===== config.mk =====
export PLATFORM = ihp-sg13g2
export DESIGN_NAME = board_input_debouncer
export DESIGN_NICKNAME = d
export VERILOG_FILES = /design/src/rtl/board_input_debouncer.sv
export SDC_FILE = /design/constraint.sdc
export NUM_CORES = 1
export LEC_CHECK = 0
export ABC_AREA = 1
export BUFFER_PORTS_ARGS = -buffer_cell sg13g2_buf_4
export CAP_MARGIN = 25
export CORE_AREA = 20 20 262 265
export DETAILED_ROUTE_END_ITERATION = 6
export DIE_AREA = 0 0 282 285
export GPL_ROUTABILITY_DRIVEN = 0
export PLACE_DENSITY = 0.6
export RECOVER_POWER = 100
export SYNTH_ARGS = -nofsm -noshare
export SYNTH_HDL_FRONTEND = slang
export SYNTH_SLANG_ARGS = --single-unit
export TNS_END_PERCENT = 30

===== constraint.sdc =====
create_clock -name MAX10_CLK1_50 -period 1.8 [get_ports MAX10_CLK1_50]
set_input_delay 0.27 -clock MAX10_CLK1_50 [delete_from_list [all_inputs] [get_ports MAX10_CLK1_50]]
set_output_delay 0.27 -clock MAX10_CLK1_50 [all_outputs]
set_load 0.01 [all_outputs]

===== src/rtl/board_input_debouncer.sv =====
// board_input_debouncer
//   Input conditioner for the DE10-Lite slide switches and push-buttons.
//   Every raw line gets a 2-FF synchroniser and an independent debounce
//   counter; clean levels and one-cycle edge pulses are presented to the
//   consuming LED/display blocks. KEY lines are active-low on the board and
//   are inverted after synchronisation, so all KEY outputs read 1 = pressed.
//   Optional feature macro: KEY_REPEAT_EN adds per-key auto-repeat of
//   KEY_PRESS_PULSE while a key is held.
module board_input_debouncer #(
  parameter int NUM_SW          = 10,
  parameter int NUM_KEY         = 2,
  parameter int DEBOUNCE_CYCLES = 500000,
  parameter int REPEAT_DELAY    = 25000000,
  parameter int REPEAT_PERIOD   = 5000000
) (
  input  logic               MAX10_CLK1_50,
  input  logic               RST,
  input  logic [NUM_SW-1:0]  SW,
  input  logic [NUM_KEY-1:0] KEY,
  output logic [NUM_SW-1:0]  SW_CLEAN,
  output logic [NUM_SW-1:0]  SW_CHANGED,
  output logic [NUM_KEY-1:0] KEY_PRESSED,
  output logic [NUM_KEY-1:0] KEY_PRESS_PULSE,
  output logic [NUM_KEY-1:0] KEY_RELEASE_PULSE
);

  // Switch and key lines share one debounce datapath: SW in the low bits,
  // (inverted) KEY in the high bits.
  localparam int NUM_LINE = NUM_SW + NUM_KEY;
  localparam int CNT_W    = $clog2(DEBOUNCE_CYCLES);
  localparam logic [CNT_W-1:0] CNT_LAST = CNT_W'(DEBOUNCE_CYCLES - 1);

  // A one-cycle debounce window could pulse on consecutive cycles, and the
  // repeat timer is sized from REPEAT_DELAY, so the period must fit in it.
  if (DEBOUNCE_CYCLES < 2) begin : g_bad_debounce
    $error("DEBOUNCE_CYCLES must be at least 2");
  end
  if (REPEAT_DELAY < 2 || REPEAT_PERIOD < 1 || REPEAT_PERIOD > REPEAT_DELAY) begin : g_bad_repeat
    $error("REPEAT_DELAY must be >= 2 and REPEAT_PERIOD in 1..REPEAT_DELAY");
  end

  logic [NUM_SW-1:0]   r_sw_meta;
  logic [NUM_SW-1:0]   r_sw_sync;
  logic [NUM_KEY-1:0]  r_key_meta;
  logic [NUM_KEY-1:0]  r_key_sync;
  logic [NUM_LINE-1:0] w_line_sync;
  logic [NUM_LINE-1:0] r_line_stable;
  logic [NUM_LINE-1:0] r_line_rise;
  logic [NUM_LINE-1:0] r_line_fall;
  logic [CNT_W-1:0]    r_line_cnt [NUM_LINE];
  logic [NUM_KEY-1:0]  w_key_press;

  // Two-flop synchronisers; KEY flops idle at 1 so reset looks like "released".
  always_ff @(posedge MAX10_CLK1_50) begin
    if (RST) begin
      r_sw_meta  <= '0;
      r_sw_sync  <= '0;
      r_key_meta <= '1;
      r_key_sync <= '1;
    end else begin
      r_sw_meta  <= SW;
      r_sw_sync  <= r_sw_meta;
      r_key_meta <= KEY;
      r_key_sync <= r_key_meta;
    end
  end

  assign w_line_sync = {~r_key_sync, r_sw_sync};

  // Per-line debounce: a change is accepted only after DEBOUNCE_CYCLES
  // consecutive samples disagree with the stable level; any bounce back
  // restarts the count. Edge pulses are registered with the new level.
  always_ff @(posedge MAX10_CLK1_50) begin
    if (RST) begin
      r_line_stable <= '0;
      r_line_rise   <= '0;
      r_line_fall   <= '0;
      for (int i = 0; i < NUM_LINE; i++) begin
        r_line_cnt[i] <= '0;
      end
    end else begin
      for (int i = 0; i < NUM_LINE; i++) begin
        r_line_rise[i] <= 1'b0;
        r_line_fall[i] <= 1'b0;
        if (w_line_sync[i] == r_line_stable[i]) begin
          r_line_cnt[i] <= '0;
        end else if (r_line_cnt[i] < CNT_LAST) begin
          r_line_cnt[i] <= r_line_cnt[i] + CNT_W'(1);
        end else begin
          r_line_stable[i] <= w_line_sync[i];
          r_line_cnt[i]    <= '0;
          r_line_rise[i]   <= w_line_sync[i];
          r_line_fall[i]   <= ~w_line_sync[i];
        end
      end
    end
  end

  assign SW_CLEAN          = r_line_stable[NUM_SW-1:0];
  assign SW_CHANGED        = r_line_rise[NUM_SW-1:0] | r_line_fall[NUM_SW-1:0];
  assign KEY_PRESSED       = r_line_stable[NUM_LINE-1:NUM_SW];
  assign KEY_RELEASE_PULSE = r_line_fall[NUM_LINE-1:NUM_SW];
  assign w_key_press       = r_line_rise[NUM_LINE-1:NUM_SW];

`ifdef KEY_REPEAT_EN
  // state      | meaning
  // RPT_IDLE   | key released, waiting for an accepted press
  // RPT_HOLD   | key held, timing the initial REPEAT_DELAY
  // RPT_REPEAT | key held, emitting a pulse every REPEAT_PERIOD
  typedef enum logic [1:0] {
    RPT_IDLE   = 2'd0,
    RPT_HOLD   = 2'd1,
    RPT_REPEAT = 2'd2
  } rpt_state_t;

  localparam int TMR_W = $clog2(REPEAT_DELAY);
  localparam logic [TMR_W-1:0] DELAY_LAST  = TMR_W'(REPEAT_DELAY - 1);
  localparam logic [TMR_W-1:0] PERIOD_LAST = TMR_W'(REPEAT_PERIOD - 1);

  logic [NUM_KEY-1:0] w_rpt_pulse;

  for (genvar k = 0; k < NUM_KEY; k++) begin : g_rpt
    rpt_state_t       r_state;
    rpt_state_t       w_state_nxt;
    logic [TMR_W-1:0] r_tmr;
    logic [TMR_W-1:0] w_tmr_nxt;
    logic             w_pulse;

    // Repeat FSM state and timer registers.
    always_ff @(posedge MAX10_CLK1_50) begin
      if (RST) begin
        r_state <= RPT_IDLE;
        r_tmr   <= '0;
      end else begin
        r_state <= w_state_nxt;
        r_tmr   <= w_tmr_nxt;
      end
    end

    // Next state and repeat pulse; a release in the same cycle wins over a
    // timer expiry so no stray pulse follows the release.
    always_comb begin
      w_state_nxt = r_state;
      w_tmr_nxt   = r_tmr;
      w_pulse     = 1'b0;
      case (r_state)
        RPT_IDLE: begin
          if (w_key_press[k]) begin
            w_state_nxt = RPT_HOLD;
            w_tmr_nxt   = '0;
          end
        end
        RPT_HOLD: begin
          if (KEY_RELEASE_PULSE[k]) begin
            w_state_nxt = RPT_IDLE;
            w_tmr_nxt   = '0;
          end else if (r_tmr == DELAY_LAST) begin
            w_pulse     = 1'b1;
            w_state_nxt = RPT_REPEAT;
            w_tmr_nxt   = '0;
          end else begin
            w_tmr_nxt = r_tmr + TMR_W'(1);
          end
        end
        RPT_REPEAT: begin
          if (KEY_RELEASE_PULSE[k]) begin
            w_state_nxt = RPT_IDLE;
            w_tmr_nxt   = '0;
          end else if (r_tmr == PERIOD_LAST) begin
            w_pulse   = 1'b1;
            w_tmr_nxt = '0;
          end else begin
            w_tmr_nxt = r_tmr + TMR_W'(1);
          end
        end
        default: begin
          w_state_nxt = RPT_IDLE;
          w_tmr_nxt   = '0;
        end
      endcase
    end

    assign w_rpt_pulse[k] = w_pulse;
  end

  assign KEY_PRESS_PULSE = w_key_press | w_rpt_pulse;
`else
  assign KEY_PRESS_PULSE = w_key_press;
`endif

endmodule


## Word level (Yosys, flattened, before mapping)

Memory sizes are Yosys's and may differ from the RTL's.
Index checks and enable logic that the tools add are counted.

| operators by class | value |
|---|---|
| add/subtract/negate cells | 12 |
| multiply operators | 0 |
| div/mod/pow operators | 0 |
| $lt $le $gt $ge | 12 |
| equal/unequal tests | 12 |
| shift-type cells | 0 |
| multiplexer cells | 170 |
| bitwise gates (word level) | 74 |
| reduce and logical (&&, ||, !) cells | 24 |

Operators with widths:

| operator | number |
|---|---|
| $mux W19 | 36 |
| $add A19 B1 Y19 const B | 12 |
| $lt A19 B19 Y1 const B | 12 |
| $mux W1 | 134 |
| $not A1 Y1 | 36 |
| $or A1 B1 Y1 | 36 |
| $reduce_or A3 Y1 | 12 |
| $reduce_and A2 Y1 | 12 |
| $eq A1 B1 Y1 | 12 |
| $or A10 B10 Y10 | 1 |
| $not A2 Y2 | 1 |

| storage, ports and cells | value |
|---|---|
| register bits | 60 |
| bits in latches | 0 |
| bits in writable memories | 228 |
| bits in read-only memories | 0 |
| input bits | 14 |
| output and inout bits | 26 |
| memories kept | 1 |

Memories:

| name | words | bits a word | read ports | clocked after memory_dff | wr ports | line | text |
|---|---|---|---|---|---|---|---|
| r_line_cnt | 12 | 19 | 12 | 0 | 12 | 50 | `logic [CNT_W-1:0] r_line_cnt [NUM_LINE];` |

## Depth between registers and ports, before layout

Gate-level depths: netlist of run 1.

| logic depth | value |
|---|---|
| depth after elaboration | 8 |
| mapped depth | 15 |

## Worst setup path after synthesis of run 1

No wires, ideal clock.

| timing path | value |
|---|---|
| path kind | reg2reg |
| from | memory r_line_cnt[1][38] (netlist name) |
| to | memory r_line_cnt[1][55] (netlist name) |
| data arrival time | 1,338 ps |
| data required time | 1,680 ps |
| setup slack | 341 ps |
| cell stages (with the launch flop) | 15 |
| cells stage by stage | dfrbpq_1 -> nand2_2 -> nor2b_2 -> nand2_2 -> nor2b_2 -> nand3_1 -> nor2_2 -> nand2_1 -> nor2b_2 -> nand3_1 -> nor3_2 -> nand2_2 -> nor3_1 -> nor2_1 -> nor2_1 |

RTL lines:

| item | line |
|---|---|
| start, declared | 50 |

==> results of run 1 <==
[layer usage]
layer / routed length [um] / part of all wire
Metal2: 16600 / 0.57
Metal3: 12200 / 0.42
Metal4: 251 / 0.0086
Metal5: 0 / 0
[report_power, final]
part,internal (mW),switching [mW]
clock network,3.58,1.80
logic,0.0422,0.118
registers,8.70,0.0123
[synthesized netlist by cell type (all sizes together)]
library cell	count
a21o	6
a21oi	41
a22oi	1
and2	9
and3	1
buf	26
dfrbpq	288
inv	198
nand2	147
nand2b	12
nand3	24
nand3b	6
nand4	20
nor2	275
nor2b	63
nor3	213
nor4	23
o21ai	25
or2	10
tiehi	1
xnor2	1
xor2	3
[cell type report]
type,count,area [um2]
inverters,198,1080
repair buffers,99,896
multi-input cells,880,7790
flip-flops and latches,288,14100
clock buffers,49,2030
tie cells,288,2090
fillers,3431,30400
[path summary, 6_finish.rpt]
path / start / end / cells after the start
worst min register to register: r_sw_meta[2] / r_sw_sync[2] / 1
worst min-delay path: SW[2] / r_sw_meta[2] / 2
worst max-delay path: r_line_cnt[2][19] / r_line_cnt[2][35] / 13
worst max register to register: r_line_cnt[2][19] / r_line_cnt[2][35] / 13
[kinds of logic after synthesis]
logic type | share of synthesized area
compound gates | 0.0296
xor+xnor | 0.00251
buf+inv | 0.0548
flops | 0.609
other cells | 0.000313
simple gates | 0.304
[sequential cells by signal, indices dropped and copies added, names as in the netlist]
| register | cells |
|---|---|
| r_key_meta | 2 |
| r_key_sync | 2 |
| r_line_cnt | 228 |
| r_line_fall | 12 |
| r_line_rise | 12 |
| r_line_stable | 12 |
| r_sw_meta | 10 |
| r_sw_sync | 10 |
[worst reg2reg max path: cells and delay by family, from the launching register on]
family           cells  stage delay [ps]
DFF                  1              190
and+or+nand+nor     13             1370
[timing repair]
action | in CTS | in global routing
endpoints found under the setup margin | 0 | 20
gates resized for setup | 0 | 6
setup buffers | 0 | 22
[stage by stage]
| stage | hold WS, ps | total power, mW | setup WS [ps] | util | cell area (um2) |
|---|---|---|---|---|---|
| after global routing | 57.8 | 14.7 | -37.1 | 0.479 | 28000 |
| final | 115 | 14.3 | 126 | 0.479 | 28000 |
| after CTS | 80.8 | 14.4 | 116 | 0.478 | 27900 |
| after detailed placement | 253 | 8.93 | 125 | 0.444 | 25900 |
| after global placement | 248 | 8.93 | 150 | 0.444 | 25900 |
| after floorplan | 246 | 8.89 | 341 | - | 25200 |
[cells in the final DEF (no fill, tap or decap), drive strengths merged, types with 6 or more instances in the layout]
cell type	instances
dlygate4sd2	10
tiehi	288
and2	9
or2	10
dfrbpq	288
inv	198
nand2	147
nand3b	6
a21o	6
nor4	23
o21ai	25
nor2	275
buf	138
nand2b	12
nand3	24
nor3	213
a21oi	41
nor2b	63
nand4	20
==> metrics.sh, run 1 <==
DIE_HEIGHT_UM=285
FANOUT_VIOLATIONS=0
WORST_PATH_LARGEST_CELL_DELAY_PS=250
GROUTE.USAGE.OVERALL=0.0481
CRITPATHLAUNCHTYPE='flop'
GLOBAL_ROUTE.PEAK_USAGE_LAYER='Metal2'
GRT_PASS1_WL_UM=48900
OUTCOME='finished clean'
DETAIL_ROUTE.WIRELENGTH_UM=29000
CRITPATHARRIVALTIME_PS=1850
GROUTE.LAYER.METAL2.USAGE=0.120
YOSYSSEQAREASHARE=0.609
DRT_PASS1_ITERATIONS=4
PEAKVDDDROP_V=0.00749
NUM_VIAS=8909
CELLPOWERDENSITY_nW_PER_UM2=509
POWER.LEAKAGE_nW=2010
FINAL_CELLS=1802
POSTROUTEANTENNANETS=0
DRIVE_ABOVE_1_SHARE=0.0844
TIMING_MAX_TRANSITION_VIOLATIONS_FINAL=0
FINAL-SETUP-VIOL-COUNT=0
TIMING.SETUP.CRITICAL_PATH_CLASS='flop to flop'
IO_PINS=40
MEAN_AREA_PER_SYNTHESIZED_CELL_UM2=16.6
CRIT_BUF_INV=0
POST_SYNTH_NUM_CELL_TYPES=28
SLEW_HEADROOM=0.880
PLACE.DETAILED.INSTANCES=1731
SYNTH_TOP_AREA_SHARE=0.609
CRIT_PATH_END_KIND='flop'
GRTUSAGEMETAL4=0.0000541
SYN_TO_FINAL_GROWTH_PCT=20.9
GRT_START_MAX_NET_PINS=9
H-TREE-DEPTH=3
CP_MAX_FO=5
N_TAP_CELL=0
CLK_PIN_SLEW_WORST_PATHS_PS=20
NUMBER_OF_GLOBAL_ROUTE_VIAS_BEFORE_REPAIR=9027
INITIAL_UTILIZATION=0.397
VIOLATION_COUNT_AFTER_THE_FIRST_DETAILED_ROUTING_ITERATION=266
REGISTER_TO_REGISTER_PATH_SETUP_SLACK_PS=130
CRIT_FAMILY='simple AND/OR/NAND/NOR gates'
NUMCLOCKSINKS=288
WL_PER_CELL_UM=16.1
POST_SYNTH_MAIN_AREA_CONTRIBUTORS='dfrbpq_1 61%, nor2_1 8.4%, nor3_1 7.7%'
SYNTH_LARGEST_AREA_CELL='dfrbpq_1'
DIE_AREA_UM2=80400
CP.REQUIRED_PS=1980
SKEW_PS=5.71
YS_FF_LATCH=288
FINALWORSTPATHREQUIREDPERIOD_PS=1670
VIAS_PER_STD_CELL=4.94
CTS_ROOT_BUFFER='buf_8'
GRT_USE_METAL3=0.0767
CPMOSTUSEDCELL='nor2b_2'
CELLS_TRAVERSED_ALONG_THE_WORST_TIMING_PATH='nand2_1 -> nor2b_2 -> nand2_2 -> nor2b_2 -> nand2_1 -> nor2_2 -> nand2_2 -> nor2b_2 -> nand4_1 -> nor4_2 -> and2_1 -> nor2_1 -> nor2_1'
MAX_SLEW.WORST_PIN.SLEW_PS=300
ESTIMATED_WIRELENGTH_OF_THE_DETAIL_PLACED_DESIGN_UM=21500
PLACEMENT_ROWS=64
SYNTHESIS.INSTANCES=1393
FINALSETUPTNS_PS=0
SYNTHESIS.AREA_UM2=23200
YS_WARN_COUNT=1
DIEWIDTH_UM=282
CAP_VIOL_MAX_COUNT=0
FINAL_NET_COUNT=1814
PERIOD_SHARE=0.930
CTS_BUFFERS=45
CLOCK_LATENCY_PS=300
DETAIL_ROUTE.DRC_VIOLATIONS=0
ANTENNA_FOUND_INITIAL=0
WORST_PATH_MAX_DELAY_CELL='nor4_2'
CORE_REGION_AREA_UM2=58400
GRT_OVERFLOW_TOTAL=0
PORT_BUFFERS=39
HOLD_PATH_CLASS='input port to flop'
FINALHOLDVIOLATIONS=0
CTS.HOLD.BUFFERS_ADDED=0
INSERTEDDIODECOUNT=0
CTS_TREE='done'
MAX_FREQ_GHz=0.597
GRT_SETUP_UNREPAIRED='yes'
BUFFER_DEPTH_OF_THE_LONGEST_CLOCK_PATH=3
Power figures use the tool's default switching activity.
==> run 2: changes to the inputs <==
--- a/config.mk
+++ b/config.mk
@@ -8,9 +8,9 @@
 export ABC_AREA = 1
 export BUFFER_PORTS_ARGS = -buffer_cell sg13g2_buf_4
 export CAP_MARGIN = 25
-export CORE_AREA = 20 20 262 265
+export CORE_AREA = 17 17 259 262
 export DETAILED_ROUTE_END_ITERATION = 6
-export DIE_AREA = 0 0 282 285
+export DIE_AREA = 0 0 276 279
 export GPL_ROUTABILITY_DRIVEN = 0
 export PLACE_DENSITY = 0.6
 export RECOVER_POWER = 100
==> run 2 against run 1 <==
Net effect: critical path depth down 2; sequential share of layout area down 0.24 points; final area up 0.51%; combinational power about the same; global-route usage up 0.18 points; clock skew up 1.5 ps; hold slack better by 1.9 ps; sequential cell count unchanged; worst setup slack worse by 24 ps; routed wire length about the same; die area down 4.2%; critical path type unchanged; highest routed layer unchanged.
==> metrics.sh, run 2 (same netlist as run 1, synthesis figures left out) <==
VIOLATION_COUNT_AFTER_THE_FIRST_DETAILED_ROUTING_ITERATION=289  # +8.6%
TOP_LIBRARY_CELLS_BY_USAGE_IN_THE_LAYOUT_FILL_AND_TAPS_ASIDE='288 x tiehi, 285 x dfrbpq_1, 267 x nor2_1'
SYN_TO_FINAL_GROWTH_PCT=21.5
CELLS_TRAVERSED_ALONG_THE_WORST_TIMING_PATH='nand3_1 -> nor3_2 -> nand4_1 -> buf_2 -> nor3_2 -> nand4_1 -> nor3_2 -> nand2_2 -> inv_1 -> nor2_1 -> nor3_2'
DIEWIDTH_UM=276  # -2.1%
IO_PINS=40  # unchanged
PLACEMENT_ROWS=64  # unchanged
CRIT_PATH_END_KIND='flop'
GRTUSAGEMETAL4=0  # -0.0000541
N_TAP_CELL=0  # unchanged
CTS.HOLD.BUFFERS_ADDED=0  # unchanged
LARGEST-REGISTER='r_line_cnt'
PLACE.DETAILED.INSTANCES=1735  # +0.23%
WORST_PATH_MAX_DELAY_CELL='nand4_1'
GROUTE.USAGE.OVERALL=0.0499  # +0.00180
MAX_SLEW.WORST_PIN.SLEW_PS=257  # -43.2 ps
GROUTE.LAYER.METAL2.USAGE=0.122  # +0.00209
FINAL_CELLS=1814  # +0.67%
ANTENNA_FOUND_INITIAL=0  # unchanged
TIMING.SETUP.CRITICAL_PATH_CLASS='flop to flop'
CELLPOWERDENSITY_nW_PER_UM2=507  # -0.54%
OUTCOME='finished clean'
DRT_PASS1_ITERATIONS=4  # unchanged
SLEW_HEADROOM=0.897  # +0.0172
INSERTEDDIODECOUNT=0  # unchanged
MAX_FREQ_GHz=0.589  # -1.4%
GRT_SETUP_UNREPAIRED='yes'
FILL_CELLS=3340  # -2.7%
DETAIL_ROUTE.DRC_VIOLATIONS=0  # unchanged
PERIOD_SHARE=0.943  # +0.0134
WL_PER_CELL_UM=16.0  # -0.63%
GLOBAL_ROUTE.PEAK_USAGE_LAYER='Metal2'
CAP_VIOL_MAX_COUNT=0  # unchanged
CRITPATHARRIVALTIME_PS=1870  # +20 ps
GRT_OVERFLOW_TOTAL=0  # unchanged
WORST_CASE_SETUP_SLACK_AFTER_PLACEMENT_PS=102  # -23.1 ps
FINAL_NET_COUNT=1826  # +0.66%
GRT_USE_METAL3=0.0815  # +0.00478
LARGEST_REG_FLOPS=228  # unchanged
BUFFER_DEPTH_OF_THE_LONGEST_CLOCK_PATH=3  # unchanged
FINAL-SETUP-VIOL-COUNT=0  # unchanged
DIE_HEIGHT_UM=279  # -2.1%
ESTIMATED_WIRELENGTH_OF_THE_DETAIL_PLACED_DESIGN_UM=21500  # about the same
GRT_PASS1_WL_UM=48600  # -0.65%
CLOCK_LATENCY_PS=300  # about the same
NUMBER_OF_GLOBAL_ROUTE_VIAS_BEFORE_REPAIR=8953  # -0.82%
FINAL_UTIL=0.482  # +0.00245
SETUP_SLACK_PS=102  # -24.2 ps
DETAIL_ROUTE.WIRELENGTH_UM=29000  # about the same
CTS_TREE='done'
VIAS_PER_STD_CELL=4.93  # -0.19%
CP.REQUIRED_PS=1970  # about the same
DRIVE_ABOVE_1_SHARE=0.0865  # +0.00220
FINALHOLDVIOLATIONS=0  # unchanged
H-TREE-DEPTH=3  # unchanged
TIMING_MAX_TRANSITION_VIOLATIONS_FINAL=0  # unchanged
CP_MAX_FO=5  # unchanged
CRITPATHLAUNCHTYPE='flop'
CORE_REGION_AREA_UM2=58400  # unchanged
FINALWORSTPATHREQUIREDPERIOD_PS=1700  # +24.2 ps
GRT_START_MAX_NET_PINS=9  # unchanged
CPMOSTUSEDCELL='nor3_2'
PORT_BUFFERS=39  # unchanged
CTS_ROOT_BUFFER='buf_8'
HOLD_PATH_CLASS='input port to flop'
DIE_AREA_UM2=77000  # -4.2%
MOSTFREQUENTLAYOUTCELL='tiehi'
NUM_VIAS=8951  # +0.47%
CTS_BUFFERS=45  # unchanged
POWER.LEAKAGE_nW=2020  # +0.60%
INITIAL_UTILIZATION=0.397  # unchanged
WORST_PATH_LARGEST_CELL_DELAY_PS=210  # -40 ps
CLK_PIN_SLEW_WORST_PATHS_PS=20  # about the same
SKEW_PS=7.24  # +1.53 ps
NUMCLOCKSINKS=288  # unchanged
PEAKVDDDROP_V=0.00830  # +11%
POSTROUTEANTENNANETS=0  # unchanged
POST-LAYOUT-TOTAL-POWER_mW=14.3  # about the same
FANOUT_VIOLATIONS=0  # unchanged
[run 2: cell types whose count changed in the layout (fill, tap and decap cells not counted), sizes merged]
cell,previous run,this run
dlygate4sd2,10,15
buf,138,145
[run 2: path summary, 6_finish.rpt]
| check | from | cells past startpoint | to | slack, ps |
|---|---|---|---|---|
| worst max-delay path | r_line_cnt[0][57] | 11 | r_line_cnt[0][73] | 100 |
| worst min-delay path | SW[1] | 2 | r_sw_meta[1] | 120 |
| worst max register to register | r_line_cnt[0][57] | 11 | r_line_cnt[0][73] | 100 |
| worst min register to register | r_sw_meta[0] | 1 | r_sw_sync[0] | 260 |
[run 2: stage by stage]
stage                     hold WS [ps]  instance area, um2  setup TNS [ps]
after CTS                         86.5               28000               0
after detailed placement           252               26000               0
final                              117               28100               0
after global placement             249               26000               0
after floorplan                    246               25200               0
after global routing              74.6               28100            -612
[run 2: where the power goes]
| part | total (mW) | switching (mW) | internal (mW) |
|---|---|---|---|
| sequential | 8.71 | 0.0125 | 8.70 |
| combinational | 0.163 | 0.118 | 0.0449 |
| clock | 5.38 | 1.80 | 3.58 |
[run 2: layout make-up]
class / instances / area (um2) / area share
multi-input combinational: 880 / 7790 / 0.277
tie: 288 / 2090 / 0.0743
timing repair buffer: 111 / 1040 / 0.0369
inverter: 198 / 1080 / 0.0384
clock buffer: 49 / 2030 / 0.0720
sequential: 288 / 14100 / 0.502
[run 2: worst max-delay path, delay by kind of cell, from the launching register on]
family,cells,cell delay [ps]
simple gates,9,1190
buf+inv,2,170
flops,1,200
[run 2: repair_timing]
item	4_1_cts	5_1_grt
setup buffers	0	30
resized for setup	0	9
setup endpoints to repair	0	28
hold endpoints to repair	0	0
[run 2: routing by layer]
metal	up-vias	wire, um
Metal1	5244	-
Metal2	3662	16500
Metal3	45	12300
Metal4	0	246
Metal5	-	0
==> run 3: changes to the inputs <==
--- a/config.mk
+++ b/config.mk
@@ -6,13 +6,14 @@
 export NUM_CORES = 1
 export LEC_CHECK = 0
 export ABC_AREA = 1
+export ABC_CLOCK_PERIOD_IN_PS = 1800
 export BUFFER_PORTS_ARGS = -buffer_cell sg13g2_buf_4
 export CAP_MARGIN = 25
 export CORE_AREA = 17 17 259 262
 export DETAILED_ROUTE_END_ITERATION = 6
 export DIE_AREA = 0 0 276 279
 export GPL_ROUTABILITY_DRIVEN = 0
-export PLACE_DENSITY = 0.6
+export PLACE_DENSITY = 0.65
 export RECOVER_POWER = 100
 export SYNTH_ARGS = -nofsm -noshare
 export SYNTH_HDL_FRONTEND = slang
==> run 3 against run 2 <==
Net effect: clock power about the same; register-to-register slack about the same; cell count decreased by 1.0%; clock skew increased by 2.5 ps; first-iteration DRC count decreased by 20%; critical path depth increased by 3; clock-buffer cell count unchanged; combinational power decreased by 3%; routed wire length about the same; critical endpoint is now r_line_cnt[1][54]; highest routed layer unchanged.
==> metrics.sh, run 3 (same netlist as run 1, synthesis figures left out) <==
OUTCOME='finished clean'
INITIAL_UTILIZATION=0.397  # unchanged
CTS_ROOT_BUFFER='buf_8'
PEAKVDDDROP_V=0.00781  # -5.9%
POSTROUTEANTENNANETS=0  # unchanged
LARGEST-REGISTER='r_line_cnt'
NUMCLOCKSINKS=288  # unchanged
CP.REQUIRED_PS=1960  # about the same
CRIT_PATH_END_KIND='flop'
GRT_SETUP_UNREPAIRED='yes'
CTS_TREE='done'
GRT_START_MAX_NET_PINS=9  # unchanged
DETAIL_ROUTE.DRC_VIOLATIONS=0  # unchanged
LARGEST_REG_FLOPS=228  # unchanged
FANOUT_VIOLATIONS=0  # unchanged
ANTENNA_FOUND_INITIAL=0  # unchanged
FINALWORSTPATHREQUIREDPERIOD_PS=1710  # +14.4 ps
CRITPATHCAPTURE='r_line_cnt[1][54]'
FINAL_CELLS=1795  # -1.0%
DRT_PASS1_ITERATIONS=4  # unchanged
DIE_AREA_UM2=77000  # unchanged
FINAL_NET_COUNT=1807  # -1.0%
VIOLATION_COUNT_AFTER_THE_FIRST_DETAILED_ROUTING_ITERATION=231  # -20%
POST-LAYOUT-TOTAL-POWER_mW=14.3  # about the same
DRIVE_ABOVE_1_SHARE=0.0786  # -0.00800
DIEWIDTH_UM=276  # unchanged
PERIOD_SHARE=0.951  # +0.00798
TOP_LIBRARY_CELLS_BY_USAGE_IN_THE_LAYOUT_FILL_AND_TAPS_ASIDE='288 x dfrbpq_1, 288 x tiehi, 266 x nor2_1'
FINAL-SETUP-VIOL-COUNT=0  # unchanged
TIMING_MAX_TRANSITION_VIOLATIONS_FINAL=0  # unchanged
NUM_VIAS=8872  # -0.88%
REG2REG_FROM='r_line_cnt[1][38]'
CRITPATHLAUNCHTYPE='flop'
CP_MAX_FO=4  # -1
GRT_PASS1_WL_UM=48400  # -0.24%
NUMBER_OF_GLOBAL_ROUTE_VIAS_BEFORE_REPAIR=8952  # -0.011%
MAX_FREQ_GHz=0.584  # -0.84%
MAX_SLEW.WORST_PIN.SLEW_PS=273  # +16.2 ps
DETAIL_ROUTE.WIRELENGTH_UM=29000  # about the same
POWER.LEAKAGE_nW=2030  # +0.36%
FILL_CELLS=3376  # +1.1%
N_TAP_CELL=0  # unchanged
GRT_OVERFLOW_TOTAL=0  # unchanged
PLACEMENT_ROWS=64  # unchanged
SLEW_HEADROOM=0.891  # -0.00645
RR_WORST_DEPTH=14  # +3
INSERTEDDIODECOUNT=0  # unchanged
FINALINSTANCEAREA_UM2=27900  # -0.81%
CTS_BUFFERS=45  # unchanged
H-TREE-DEPTH=3  # unchanged
VIAS_PER_STD_CELL=4.94  # +0.17%
CELLPOWERDENSITY_nW_PER_UM2=511  # +0.89%
MULTIINPUTGATEAREA_UM2=7730  # -0.70%
LAUNCHING_INSTANCE_OR_PORT_OF_THE_CRITICAL_PATH='r_line_cnt[1][38]'
WL_PER_CELL_UM=16.2  # +1.0%
CLOCK_LATENCY_PS=300  # about the same
CAP_VIOL_MAX_COUNT=0  # unchanged
FINALHOLDVIOLATIONS=0  # unchanged
DIE_HEIGHT_UM=279  # unchanged
SKEW_PS=9.69  # +2.46 ps
CORE_REGION_AREA_UM2=58400  # unchanged
REGISTER_TO_REGISTER_PATH_SETUP_SLACK_PS=90  # about the same
GROUTE.USAGE.OVERALL=0.0500  # +0.000174
PLACE.DETAILED.INSTANCES=1731  # -0.23%
CRITPATHARRIVALTIME_PS=1870  # about the same
ESTIMATED_WIRELENGTH_OF_THE_DETAIL_PLACED_DESIGN_UM=21500  # about the same
PLACEDINSTANCEAREA_UM2=25900  # -0.24%
CLK_PIN_SLEW_WORST_PATHS_PS=30  # about the same
WORST_R2R_ENDPOINT='r_line_cnt[1][54]'
PORT_BUFFERS=39  # unchanged
FINAL-SEQ-AREA_UM2=14100  # about the same
BUFFER_DEPTH_OF_THE_LONGEST_CLOCK_PATH=3  # unchanged
IO_PINS=40  # unchanged
FINALSETUPTNS_PS=0  # unchanged
HOLD_PATH_CLASS='input port to flop'
SYN_TO_FINAL_GROWTH_PCT=20.5
TIMING.SETUP.CRITICAL_PATH_CLASS='flop to flop'
run 3: through the flow:
step	hold slack [ps]	worst slack (ps)	util
floorplan	246	341	-
global placement	248	177	0.443
detailed placement	248	111	0.443
CTS	80.7	99.3	0.478
global route	68.4	-78.0	0.478
finish	116	87.7	0.478
run 3: repair_timing:
item / in CTS / in global routing
setup endpoints to repair: 0 / 24
hold buffers: 0 / 0
endpoints found under the hold margin: 0 / 0
setup buffers: 0 / 15
resized for setup: 0 / 3
run 3: routing by layer:
layer | track usage | vias to the layer above | wire (um)
Metal3 | 0.0783 | 60 | 11800
Metal1 | - | 5208 | -
Metal4 | 0.000283 | 0 | 249
Metal5 | 0 | - | 0
Metal2 | 0.127 | 3604 | 17000
run 3: cell type report:
class	instances	area share
inverters	198	0.0387
flip-flops and latches	288	0.506
clock buffers	49	0.0726
multi-input cells	880	0.277
repair buffers	92	0.0312
tie cells	288	0.0749
run 3: worst min path at each step:
stage / endpoint / slack (ps) / from / cells past startpoint
2_1_floorplan: r_line_cnt[2][19] / 250 / r_line_cnt[2][19] / 1
3_3_place_gp: r_sw_sync[0] / 250 / r_sw_meta[0] / 1
3_5_place_dp: r_sw_sync[1] / 250 / r_sw_meta[1] / 1
4_1_cts: r_sw_meta[2] / 80 / SW[2] / 2
5_1_grt: r_sw_meta[1] / 70 / SW[1] / 2
6_report: r_sw_meta[1] / 120 / SW[1] / 2
run 3: power breakdown:
group	switching [mW]	internal, mW	total (mW)
registers	0.0127	8.70	8.71
clock network	1.81	3.58	5.40
logic	0.117	0.0402	0.158
run 3: worst max-delay path: stages (launching register included):
cell	delay, ps
dfrbpq_1	190
nand2_1	90
nor2b_2	80
nand2_1	100
nor2b_2	90
nand3_1	130
nor2_2	110
nand2_2	70
nor2b_2	90
nand3_1	170
nor3_2	170
nand2_2	100
nor2_2	70
nor2_1	40
nor3_1	80
